### src/rtl/epx_round_clamp.sv
`default_nettype none
// +----------------------------------------------------------------------------+
// | Module      : epx_round_clamp                                              |
// | Description : Pre-conditioning stage for the e^x lookup. Rounds an FP32    |
// |               operand to the nearest integer (ties to even), clamps it to  |
// |               [-MAX_INT, +MAX_INT] and repacks it as a canonical FP32      |
// |               integer so it always matches a LUT key exactly.              |
// |               Two-stage pipeline, one sample per cycle, no backpressure.   |
// | Ports       : clk         - rising-edge clock                              |
// |               reset       - synchronous active-high reset                  |
// |               valid_in    - in carries a sample this cycle                 |
// |               in          - FP32 operand                                   |
// |               out         - rounded, clamped FP32 integer                  |
// |               valid_out   - out carries a new sample this cycle            |
// |               clamped     - sample on out was saturated or NaN             |
// |               clamp_count - saturating count of clamped samples            |
// | Revision    : 1.0 - initial release                                        |
// +----------------------------------------------------------------------------+
module epx_round_clamp #(
  parameter int DATA_WIDTH = 32,
  parameter int MAX_INT    = 31,
  parameter int CNT_WIDTH  = 16
) (
  input  logic                  clk,
  input  logic                  reset,
  input  logic                  valid_in,
  input  logic [DATA_WIDTH-1:0] in,
  output logic [DATA_WIDTH-1:0] out,
  output logic                  valid_out,
  output logic                  clamped,
  output logic [CNT_WIDTH-1:0]  clamp_count
);

  localparam logic [8:0] C_MAX9 = 9'(MAX_INT);
  localparam logic [7:0] C_MAX8 = 8'(MAX_INT);

  // ---------------------------------------------------------------------------
  // Stage 1: unpack, round to nearest integer (ties to even)
  // ---------------------------------------------------------------------------
  logic        w_sign;
  logic [7:0]  w_exp;
  logic [22:0] w_man;
  logic [3:0]  w_sh;
  logic [31:0] w_t;
  logic        w_round;
  logic        w_s1_sign;
  logic [8:0]  w_s1_mag;
  logic        w_s1_flag;

  assign w_sign = in[31];
  assign w_exp  = in[30:23];
  assign w_man  = in[22:0];

  // For exponents 126..134 the low nibble of (e - 126) is 0..8. Shifting the
  // 24-bit significand by that amount places the binary point between bit 24
  // and bit 23: [31:24] integer part, [23] guard, [22:0] sticky bits.
  assign w_sh    = w_exp[3:0] - 4'd14;
  assign w_t     = {8'b0, 1'b1, w_man} << w_sh;
  assign w_round = w_t[23] & ((|w_t[22:0]) | w_t[24]);

  always_comb begin
    w_s1_sign = w_sign;
    w_s1_mag  = '0;
    w_s1_flag = 1'b0;
    if (w_exp == 8'd255) begin
      w_s1_flag = 1'b1;
      if (w_man != '0) begin
        // NaN: emitted as +0 with the clamp flag set
        w_s1_sign = 1'b0;
        w_s1_mag  = '0;
      end else begin
        w_s1_mag  = C_MAX9;
      end
    end else if (w_exp >= 8'd135) begin
      // |x| >= 256 is beyond any legal clamp magnitude
      w_s1_flag = 1'b1;
      w_s1_mag  = C_MAX9;
    end else if (w_exp >= 8'd126) begin
      w_s1_mag  = {1'b0, w_t[31:24]} + {8'b0, w_round};
    end
  end

  logic       r_s1_valid;
  logic       r_s1_sign;
  logic [8:0] r_s1_mag;
  logic       r_s1_flag;

  // ---------------------------------------------------------------------------
  // Stage 2: clamp and repack as FP32
  // ---------------------------------------------------------------------------
  logic        w_over;
  logic [7:0]  w_mag8;
  logic        w_flag;
  logic [2:0]  w_msb;
  logic [22:0] w_mag23;
  logic [4:0]  w_shamt;
  logic [22:0] w_mant;
  logic [7:0]  w_bexp;
  logic [31:0] w_packed;

  assign w_over = (r_s1_mag > C_MAX9);
  assign w_mag8 = w_over ? C_MAX8 : r_s1_mag[7:0];
  assign w_flag = r_s1_flag | w_over;

  always_comb begin
    w_msb = '0;
    for (int i = 0; i < 8; i++) begin
      if (w_mag8[i]) begin
        w_msb = 3'(i);
      end
    end
  end

  // Shifting the MSB up to bit 23 pushes it out of the 23-bit field, leaving
  // the remaining bits left-aligned as the mantissa.
  assign w_mag23  = {15'b0, w_mag8};
  assign w_shamt  = 5'd23 - {2'b0, w_msb};
  assign w_mant   = w_mag23 << w_shamt;
  assign w_bexp   = 8'd127 + {5'b0, w_msb};
  assign w_packed = (w_mag8 == '0) ? 32'h0000_0000 : {r_s1_sign, w_bexp, w_mant};

  logic [DATA_WIDTH-1:0] r_out;
  logic                  r_out_valid;
  logic                  r_clamped;
  logic [CNT_WIDTH-1:0]  r_count;

  always_ff @(posedge clk) begin
    if (reset) begin
      r_s1_valid  <= 1'b0;
      r_s1_sign   <= 1'b0;
      r_s1_mag    <= '0;
      r_s1_flag   <= 1'b0;
      r_out       <= '0;
      r_out_valid <= 1'b0;
      r_clamped   <= 1'b0;
      r_count     <= '0;
    end else begin
      r_s1_valid  <= valid_in;
      if (valid_in) begin
        r_s1_sign <= w_s1_sign;
        r_s1_mag  <= w_s1_mag;
        r_s1_flag <= w_s1_flag;
      end
      r_out_valid <= r_s1_valid;
      if (r_s1_valid) begin
        r_out     <= w_packed;
        r_clamped <= w_flag;
        // Count moves with the sample so it already includes the sample on out
        if (w_flag && (r_count != '1)) begin
          r_count <= r_count + 1'b1;
        end
      end
    end
  end

  assign out         = r_out;
  assign valid_out   = r_out_valid;
  assign clamped     = r_clamped;
  assign clamp_count = r_count;

endmodule
`default_nettype wire

### config.mk
export PLATFORM = asap7
export DESIGN_NAME = epx_round_clamp
export DESIGN_NICKNAME = d
export VERILOG_FILES = /design/src/rtl/epx_round_clamp.sv
export SDC_FILE = /design/constraint.sdc
export NUM_CORES = 1
export LEC_CHECK = 0
export ABC_AREA = 1
export BUFFER_PORTS_ARGS = -buffer_cell BUFx2_ASAP7_75t_R
export CAP_MARGIN = 15
export CORE_ASPECT_RATIO = 0.8
export CORE_MARGIN = 2.5
export CORE_UTILIZATION = 50
export CORNER = TC
export CTS_BUF_LIST = BUFx4_ASAP7_75t_R
export DETAILED_ROUTE_END_ITERATION = 16
export PLACE_DENSITY = 0.7
export REMOVE_ABC_BUFFERS = 1
export SLEW_MARGIN = 20
export SYNTH_ARGS = -nofsm -noshare
export SYNTH_HDL_FRONTEND = slang
export SYNTH_SLANG_ARGS = --single-unit
### constraint.sdc
# times in ps, capacitances in fF
create_clock -name clk -period 421 [get_ports clk]
set_clock_uncertainty 10 [all_clocks]
set_input_delay 63.15 -clock clk [delete_from_list [all_inputs] [get_ports clk]]
set_output_delay 63.15 -clock clk [all_outputs]
set_load 1 [all_outputs]
* After elaboration in Yosys (flattened, before gate mapping)
Index checks and enable logic that the tools add are counted.
** Storage, ports and cells
- Flip-flop bits (word level) :: 62
- Bits of input ports :: 35
- Memory bits (read-only) :: 0
- Latch bits :: 0
- RAM bits :: 0
- Output and inout bits :: 50
- Memories :: 0
- Logic and storage cells :: 45
** Operators by class
- $mul :: 0
- Divide/modulo/power cells :: 0
- Add/sub/neg operators :: 5
- Muxes and demuxes :: 17
- Reductions and logical operators :: 5
- Bitwise gates (word level) :: 3
- Equal/unequal tests :: 2
- Shift operators :: 2
- Magnitude comparators :: 3
** Operators with widths (number)
- $mux W32 :: 1
- $shl A24 B4 Y32 :: 1
- $mux W9 :: 3
- $reduce_bool A23 Y1 :: 1
- $reduce_or A23 Y1 :: 1
- $shl A8 B5 Y23 :: 1
- $mux W3 :: 6
- $add A16 B1 Y16 const B :: 1
- $ne A16 B16 Y1 const B :: 1
- $add A8 B1 Y9 :: 1
- $gt A9 B5 Y1 const B :: 1
- $add A7 B3 Y8 const A :: 1
- $eq A8 B8 Y1 const B :: 1
- $ge A8 B7 Y1 const B :: 1
- $ge A8 B8 Y1 const B :: 1
- $logic_not A8 Y1 :: 1
- $mux W8 :: 1
- $mux W1 :: 5
- $mux W5 :: 1
- $sub A5 B3 Y5 const A :: 1
- $sub A4 B4 Y4 const B :: 1
- $or A1 B1 Y1 :: 2
- $reduce_and A2 Y1 :: 1
- $and A1 B1 Y1 :: 1
- $logic_and A1 B1 Y1 :: 1

* Longest topological paths before layout
Gate-level depths: netlist (run 1).
- Depth in word-level cells :: 12
- Gate-level depth with buffers :: 17
- Depth with buffers taken out :: 16

* Worst setup path before layout (run 1)
OpenSTA, ideal clock, no wires.
- Kind :: register to register
- Start point :: register r_count[1], in the netlist clamp_count[1]
- End point :: register r_count[1], in the netlist clamp_count[1]
- Clock period less this slack :: 405.8 ps
- Required time :: 389.9 ps
- Arrival :: 374.7 ps
- Path buffers :: 1
- Library setup time :: 21.1 ps
- Stages on the path, launching flop included :: 14
- Setup slack :: 15.2 ps
- Cells stage by stage :: DFFHQNx1 NOR2x2 NAND2x2 NOR2x2 AND3x4 AND3x2 AND3x2 NAND2x1 OR3x1 OAI21x1 INVx4 BUFx12f AO21x1 AOI21x1
** Between the ends
- Cells in the longest elaborated chain, start to end :: 3
- Elaborated cells on any way between the ends :: 4
- Classes of those cells :: add/sub (1); eq/ne (1); reduce/logical (2)
** Ends and longest elaborated chain
- from (decl) :: RTL line 125 : logic [CNT_WIDTH-1:0] r_count;
- from (signal assigned) :: RTL line 150 : r_count <= r_count + 1'b1;
- parallel branches: the longest is 3 deep, another holds $add A16 B1 Y16
Parallel ways; which one is timed is not known.
A chain may end at the register's enable or synchronous reset.

* Worst setup path after layout (run 1)
- Start point :: register r_count[0], in the netlist clamp_count[0]
- End point :: register r_count[9], in the netlist clamp_count[9]
The elaborated chain is that of the path after synthesis.

==> flow_summary.yaml, run 1 <==
run_status:
  status: "finished, final reports clean"
layout:
  drive_gt1_share_pct: 27.10
  fin_nets: 655
  fill_cells: 655
  syn2layout_area_growth_pct: 12.52
  final_cells: 688
  antennaDiodeCount: 0
flow_run:
  maxCapViolCount: 0
pwr:
  p_leak_nw: 52.29
  powerDensity_nw_per_um2: 4840
  ir_drop_uv: 1945
  power_uw: 308.2
sta:
  setup_violations: 0
  fin_crit_ps: 398.4
  worstMarginPinSlew_ps: 143.0
  max_slew_margin_pct: 55.31
  hold_viol_final: 0
  rsz0062_at_grt: "no"
  slew_violations: 0
  timing.final.crit_share_pct: 94.64
  fmax_mhz: 2510
  holdWs_ps: 33.63
clock_network:
  clk_latency_ps: 55
  path_clk_slew_ps: 23
  root_buffer: "BUFx4"
  cts_sinks: 39
  cts_tree: "built"
  cts_max_path_buffers: 2
  cts_buffers: 5
  h-tree-depth: 2
  cts_resized: 0
min_path:
  hold_class: "in -> reg"
floorplan:
  initial_utilization_pct: 52.12
  dieArea_um2: 245.2
  num_rows: 34
  die_h_um: 14.51
  die_x_um: 16.89
  core_region_area_um2: 108.6
  ioPinCount: 85
worst_setup_path:
  worst_setup_path_end_kind: "flip-flop"
  critical_path.max_fanout: 18
  path_class: "reg -> reg"
  startpoint_type: "flip-flop"
  required_ps: 454
  cp.arrival_ps: 431
synth:
  synth-seq-cells: 39
  synth_top_area_share_pct: 20.10
  synth_commonest_cells: "94 x NAND2x1, 88 x INVx1, 52 x AOI21x1, 50 x NOR2x1, 39 x DFFHQNx1"
  synth_async_sr_flop_share_pct: 0
  synth_area_leader_cell: "DFFHQNx1"
  synth_most_common_cell: "NAND2x1"
  synth_area_per_cell_um2: 0.1031
  synth_area_leaders: "DFFHQNx1 20%, NAND2x1 15%, AOI21x1 11%"
  ys_warn_count: 1
  synth.cell_area_um2: 56.59
  syn_inst: 549
  yosysUniqueCellTypes: 34
  synth-main-ff-cell: "DFFHQNx1"
  synth_seq_area_share_pct: 20.10
detailed_routing:
  route.detailed.drc: 0
  drt_wl_total_um: 1150
  vias: 4302
  first_pass_iters: 3
  drtIter0Drc: 101
  antenna_left: 0
  wl_per_cell_um: 1.672
  vias_per_cell: 6.253
placed_design:
  io_buffers: 65
  place_congestion: 0.5182
  hpwlAfterDp_um: 1015
  dp_cells: 680
grt:
  gr-total-overflow: 0
  grt_pass1_wl_um: 1902
  grt_pass1_vias: 4144
  grt_start_max_net_pins: 21
  grt_use_total_pct: 5.742
## routing by layer
layer	routed length [um]	vias to the layer above	GRT usage, %
M1	-	1847	-
M2	426	2231	11.95
M3	545	170	11.53
M4	109	54	2.173
M5	69	0	2.210
M6	0	0	0
M7	0	-	0
## power by group
part	switching (mW)	total, mW	internal, mW
clock	0.0340	0.0568	0.0228
combinational	0.0785	0.134	0.0555
sequential	0.00278	0.117	0.115
total	0.115	0.308	0.193
## area by class of cell
| class | instances | area, um^2 | area share [%] |
|---|---|---|---|
| multi-input combinational | 376 | 37.65 | 59.13 |
| sequential | 39 | 11.37 | 17.86 |
| timing repair buffer | 88 | 7.159 | 11.24 |
| inverter | 91 | 4.053 | 6.366 |
| tap | 68 | 1.983 | 3.114 |
| tie | 19 | 0.8311 | 1.305 |
| clock buffer | 5 | 0.5103 | 0.8015 |
| clock inverter | 2 | 0.1166 | 0.1832 |
## flip-flops by register name, summed over array words and instances, names as in the netlist
signal and flops:
clamp_count 16, clamped 1, out 9, r_s1_flag 1, r_s1_mag 9, r_s1_sign 1
r_s1_valid 1, valid_out 1
## through the flow
step,setup WS [ps],setup TNS (ps),cell area [um^2],util [%]
6_report,22.59,0,63.67,58.65
5_1_grt,2.490,0,63.67,58.65
4_1_cts,19.64,0,63.58,58.57
3_5_place_dp,11.15,0,62.96,57.99
3_3_place_gp,18.39,0,62.96,57.99
2_1_floorplan,-32.38,-206.1,53.90,-
## timing repair
item,in CTS,in global routing
setup endpoints to repair,0,1
setup buffers,0,1
hold buffers,0,0
## cell usage in the layout (no fill, tap or decap), types with 7 or more instances in the layout
cell type,synthesis,routed
NOR2x1,50,50
NAND3x1,8,8
NAND2x1,94,94
BUFx2,34,65
OR2x2,7,7
TIELOx1,1,19
AOI21x1,52,52
INVx1,88,88
OR3x1,9,9
OAI21x1,34,34
BUFx3,5,16
AND3x1,11,11
AO21x1,30,30
OA21x2,18,18
AND2x2,29,29
DFFHQNx1,39,39
BUFx6f,2,7
## final timing paths
path,startpoint,depth (start not counted),to,slack [ps]
setup / recovery,clamp_count[0],13,clamp_count[9],23
hold / removal,in[31],3,r_s1_sign,34
setup reg to reg,clamp_count[0],13,clamp_count[9],23
hold reg to reg,clamp_count[10],1,clamp_count[10],43
## worst max-delay path, cell delays in order (launching register included)
cell,delay [ps]
DFFHQNx1,69
NOR2x2,23
NAND2x2,15
NOR2x2,15
AND3x4,30
AND3x2,31
AND3x2,32
NAND2x1,13
OR3x1,35
OAI21x1,29
INVx4,27
NAND2x1,25
NAND2x1,13
NOR2x1,13
## cells by family after synthesis
| family | count (synthesis) | synth area share [%] |
|---|---|---|
| AOI/OAI and AO/OA | 145 | 28.01 |
| buffers and inverters | 133 | 13.30 |
| DFF | 39 | 20.10 |
| xor gates and xnor gates | 6 | 1.701 |
| other | 1 | 0.07730 |
| and+or+nand+nor | 225 | 36.82 |
No activity file was read; power rests on OpenSTA's default activity.
==> run 2: changes to the inputs <==
--- a/config.mk
+++ b/config.mk
@@ -13,6 +13,7 @@
 export CORE_UTILIZATION = 50
 export CORNER = TC
 export CTS_BUF_LIST = BUFx4_ASAP7_75t_R
+export CTS_CLUSTER_SIZE = 30
 export DETAILED_ROUTE_END_ITERATION = 16
 export PLACE_DENSITY = 0.7
 export REMOVE_ABC_BUFFERS = 1
==> constraint.sdc (replaced) <==
# times in ps, capacitances in fF
create_clock -name clk -period 421 [get_ports clk]
set_clock_uncertainty 10 [all_clocks]
set_input_delay 42.1 -clock clk [delete_from_list [all_inputs] [get_ports clk]]
set_output_delay 42.1 -clock clk [all_outputs]
set_load 1 [all_outputs]
==> run 2 against run 1 <==
Against the previous run:
- flip-flop and latch count stayed put
- clock-buffer cell count stayed put
- utilization is 1.1 points lower
- via count is 1.7% lower
- die area stayed put
- critical endpoint unchanged
- design area is 1.9% lower
==> flow_summary.yaml, run 2 (synthesis gave the netlist of run 1 again) <==
placed_design:
  placed_area_um2: 61.76
  hpwlAfterDp_um: 975.6
  io_buffers: 65
  place_congestion: 0.5241
  dp_slack_ps: 19.33
sta:
  slew_violations: 0
  max_slew_margin_pct: 55.03
  fmax_mhz: 2495
  fin_crit_ps: 400.9
  hold_viol_final: 0
  setup_violations: 0
  rsz0062_at_grt: "no"
  setup_slack_ps: 20.15
  worstMarginPinSlew_ps: 143.9
  timing.final.crit_share_pct: 95.21
grt:
  grt_start_max_net_pins: 24
  grt_pass1_vias: 4106
  grt_use_total_pct: 5.623
  grt_pass1_wl_um: 1873
  gr-total-overflow: 0
clock_network:
  clk_latency_ps: 56
  cts_buffers: 5
  h-tree-depth: 2
  root_buffer: "BUFx4"
  cts_max_path_buffers: 2
  path_clk_slew_ps: 23
  cts_sinks: 39
  cts_tree: "built"
  cts_resized: 0
  cts_hold_buf: 0
  post_cts.repair.setup_buffers: 0
detailed_routing:
  antenna_left: 0
  first_pass_iters: 4
  route.detailed.drc: 0
  drt_wl_total_um: 1119
  vias_per_cell: 6.248
  drtIter0Drc: 118
  wl_per_cell_um: 1.653
  vias: 4230
floorplan:
  die_x_um: 16.89
  ioPinCount: 85
  dieArea_um2: 245.2
  die_h_um: 14.51
  core_region_area_um2: 108.6
  num_rows: 34
  initial_utilization_pct: 52.12
layout:
  mostFrequentLayoutCells: "94 x NAND2x1, 88 x INVx1, 65 x BUFx2, 52 x AOI21x1, 50 x NOR2x1"
  largest_reg_flops: 16
  fin_nets: 643
  post-route-cell-area_um2: 62.46
  multi_input_area_um2: 37.65
  syn2layout_area_growth_pct: 10.38
  fill_cells: 640
  drive_gt1_share_pct: 25.78
  regArea_um2: 11.37
  antennaDiodeCount: 0
  final_common_cell: "NAND2x1"
min_path:
  hold_class: "in -> reg"
  hp-start: "in[31]"
worst_setup_path:
  cp-startpoint: "clamp_count[1]"
  worst_setup_path_end_kind: "flip-flop"
  required_ps: 455
  cp.arrival_ps: 435
  startpoint_type: "flip-flop"
  critical_path.max_fanout: 18
  reg2reg_from: "clamp_count[1]"
  path_class: "reg -> reg"
pwr:
  switching_power_uw: 115.9
  p_leak_nw: 50.52
  comb_power_share_pct: 41.8
  swShare_pct: 38.07
  power_frac_seq_pct: 38.5
  powerDensity_nw_per_um2: 4874
  p_int_uw: 188.5
  p_clk_share_pct: 19.7
  ir_drop_uv: 1625
flow_run:
  maxCapViolCount: 0
run_status:
  status: "finished, final reports clean"
[run 2: cell count changes in the layout (fill, tap and decap cells not counted), sizes merged]
| cell | before | now |
|---|---|---|
| BUF | 93 | 81 |
| INV | 93 | 94 |
[run 2: routing by layer]
| metal | global-route usage [%] | up-vias | routed length, um |
|---|---|---|---|
| M6 | 0 | 0 | 0 |
| M1 | - | 1824 | - |
| M7 | 0 | - | 0 |
| M4 | 2.044 | 57 | 102 |
| M5 | 2.309 | 0 | 67 |
| M2 | 12.00 | 2171 | 419 |
| M3 | 10.99 | 178 | 529 |
[run 2: power groups by stage]
stage	combinational (mW)	clock (mW)	sequential, mW
5_1_grt	0.135	0.0646	0.118
2_1_floorplan	0.100	0	0.122
3_5_place_dp	0.128	0	0.122
6_report	0.127	0.0599	0.117
4_1_cts	0.128	0.0611	0.117
3_3_place_gp	0.126	0	0.122
[run 2: cell type report]
cell class	count	share of cell area [%]
clock buffers	5	0.8170
multi-input cells	376	60.27
well taps	68	3.175
flip-flops and latches	39	18.21
repair buffers	76	9.407
inverters	91	6.489
clock inverters	3	0.3035
tie cells	19	1.331
[run 2: worst max-delay path, stage by stage, from the launching register on]
cell and delay (ps):
DFFHQNx1 70, NOR2x2 23, NAND2x2 15, NOR2x2 15
AND3x4 30, AND3x2 31, AND3x2 33, NAND2x1 13
OR3x1 35, OAI21x1 29, INVx4 28, NAND2x1 26
NAND2x1 14, NOR2x1 13
[run 2: path summary, 6_finish.rpt]
path	depth (start not counted)	slack (ps)	to
worst max register to register	13	20	clamp_count[9]
worst min register to register	1	44	clamp_count[10]
worst max-delay path	13	20	clamp_count[9]
worst min-delay path	3	12	r_s1_sign
[run 2: per-stage QoR]
stage / hold slack (ps) / setup TNS [ps] / cells / power [mW] / util [%]
2_1_floorplan: 26.81 / -35.11 / 525 / 0.2219 / -
3_3_place_gp: 43.06 / 0 / 669 / 0.2484 / 56.89
3_5_place_dp: 44.85 / 0 / 669 / 0.2497 / 56.89
4_1_cts: 11.07 / 0 / 677 / 0.3063 / 57.53
5_1_grt: 9.540 / 0 / 677 / 0.3168 / 57.53
6_report: 11.78 / 0 / 677 / 0.3045 / 57.53
==> run 3: changes to the inputs <==
--- a/config.mk
+++ b/config.mk
@@ -8,14 +8,16 @@
 export ABC_AREA = 1
 export BUFFER_PORTS_ARGS = -buffer_cell BUFx2_ASAP7_75t_R
 export CAP_MARGIN = 15
+export CELL_PAD_IN_SITES_DETAIL_PLACEMENT = 0
+export CELL_PAD_IN_SITES_GLOBAL_PLACEMENT = 1
 export CORE_ASPECT_RATIO = 0.8
-export CORE_MARGIN = 2.5
-export CORE_UTILIZATION = 50
+export CORE_MARGIN = 0.75
+export CORE_UTILIZATION = 43
 export CORNER = TC
 export CTS_BUF_LIST = BUFx4_ASAP7_75t_R
 export CTS_CLUSTER_SIZE = 30
 export DETAILED_ROUTE_END_ITERATION = 16
-export PLACE_DENSITY = 0.7
+export PLACE_DENSITY = 0.79
 export REMOVE_ABC_BUFFERS = 1
 export SLEW_MARGIN = 20
 export SYNTH_ARGS = -nofsm -noshare
==> run 3 against run 2 <==
Against the previous run:
- clock-buffer cell count stayed put
- flip-flop and latch count stayed put
- sequential power hardly changed
- critical endpoint unchanged
- highest routed layer unchanged
==> flow_summary.yaml, run 3 (synthesis gave the netlist of run 1 again) <==
run_status:
  status: "finished, final reports clean"
floorplan:
  die_x_um: 14.33
  core_region_area_um2: 127.9
  dieArea_um2: 168.5
  ioPinCount: 85
  die_h_um: 11.76
  num_rows: 37
  initial_utilization_pct: 44.26
worst_setup_path:
  path_class: "reg -> reg"
  cp.arrival_ps: 436
  critical_path.max_fanout: 18
  startpoint_type: "flip-flop"
  worst_setup_path_end_kind: "flip-flop"
  required_ps: 455
detailed_routing:
  drtIter0Drc: 48
  antenna_left: 0
  route.detailed.drc: 0
  vias: 4264
  vias_per_cell: 6.234
  drt_wl_total_um: 985
  wl_per_cell_um: 1.440
  first_pass_iters: 4
sta:
  hold_viol_final: 0
  slew_violations: 0
  worstMarginPinSlew_ps: 141.2
  holdWs_ps: 11.54
  max_slew_margin_pct: 55.88
  rsz0062_at_grt: "no"
  fin_crit_ps: 401.2
  timing.final.crit_share_pct: 95.29
  fmax_mhz: 2493
  setup_violations: 0
grt:
  grt_start_max_net_pins: 29
  grt_use_total_pct: 7.411
  gr-total-overflow: 0
  grt_pass1_wl_um: 1721
  grt_pass1_vias: 4192
layout:
  fin_nets: 644
  syn2layout_area_growth_pct: 11.13
  largest_reg_flops: 16
  post-route-cell-area_um2: 62.88
  drive_gt1_share_pct: 25.90
  final_common_cell: "NAND2x1"
  antennaDiodeCount: 0
  mostFrequentLayoutCells: "94 x NAND2x1, 88 x INVx1, 65 x BUFx2, 52 x AOI21x1, 50 x NOR2x1"
placed_design:
  place_congestion: 0.5353
  placed_area_um2: 62.14
  hpwlAfterDp_um: 836.5
  io_buffers: 65
pwr:
  switching_power_uw: 119.4
  power_frac_seq_pct: 37.8
  powerDensity_nw_per_um2: 4928
  power_uw: 309.9
  p_clk_share_pct: 20.8
  comb_power_share_pct: 41.4
  swShare_pct: 38.52
  p_int_uw: 190.5
  ir_drop_uv: 1429
  p_leak_nw: 50.90
clock_network:
  h-tree-depth: 2
  path_clk_slew_ps: 28
  cts_tree: "built"
  cts_max_path_buffers: 2
  clk_latency_ps: 58
  cts_resized: 0
  post_cts.repair.setup_buffers: 0
  cts_sinks: 39
  root_buffer: "BUFx4"
  cts_hold_buf: 0
  cts_buffers: 5
min_path:
  hold_class: "in -> reg"
flow_run:
  maxCapViolCount: 0
[run 3: metal layers]
layer | GRT usage [%] | routed length (um)
M6 | 0 | 0
M5 | 1.976 | 40
M2 | 17.33 | 431
M4 | 1.419 | 63
M3 | 15.13 | 450
M7 | 0 | 0
[run 3: cell type report]
| cell class | count | area, um^2 |
|---|---|---|
| tie cells | 19 | 0.8311 |
| inverters | 91 | 4.053 |
| clock inverters | 3 | 0.2333 |
| repair buffers | 77 | 6.080 |
| flip-flops and latches | 39 | 11.37 |
| multi-input cells | 376 | 37.65 |
| clock buffers | 5 | 0.5103 |
| fillers | 748 | 64.97 |
| well taps | 74 | 2.158 |
[run 3: final timing paths]
| kind | cells past startpoint | endpoint | slack, ps | from |
|---|---|---|---|---|
| worst max-delay path | 13 | clamp_count[9] | 20 | clamp_count[1] |
| worst min-delay path | 3 | r_s1_sign | 12 | in[31] |
| worst max register to register | 13 | clamp_count[9] | 20 | clamp_count[1] |
| worst min register to register | 1 | clamp_count[10] | 43 | clamp_count[10] |
[run 3: power groups by stage]
stage / registers [mW] / clock network (mW) / logic [mW]
2_1_floorplan: 0.122 / 0 / 0.100
3_3_place_gp: 0.122 / 0 / 0.128
3_5_place_dp: 0.122 / 0 / 0.129
4_1_cts: 0.117 / 0.0647 / 0.129
5_1_grt: 0.118 / 0.0683 / 0.136
6_report: 0.117 / 0.0645 / 0.128
[run 3: stage by stage]
stage / setup slack [ps] / setup TNS [ps] / util (%) / std cells
3_3_place_gp: 25.32 / 0 / 48.60 / 676
3_5_place_dp: 22.64 / 0 / 48.60 / 676
4_1_cts: 22.37 / 0 / 49.18 / 684
2_1_floorplan: -11.33 / -35.11 / - / 525
5_1_grt: 6.187 / 0 / 49.18 / 684
6_report: 19.81 / 0 / 49.18 / 684
[run 3: critical path, stage by stage (launching register included)]
cell and delay, ps:
DFFHQNx1 71, NOR2x2 24, NAND2x2 15, NOR2x2 15, AND3x4 31, AND3x2 32
AND3x2 33, NAND2x1 12, OR3x1 34, OAI21x1 28, INVx4 27, NAND2x1 26
NAND2x1 13, NOR2x1 13
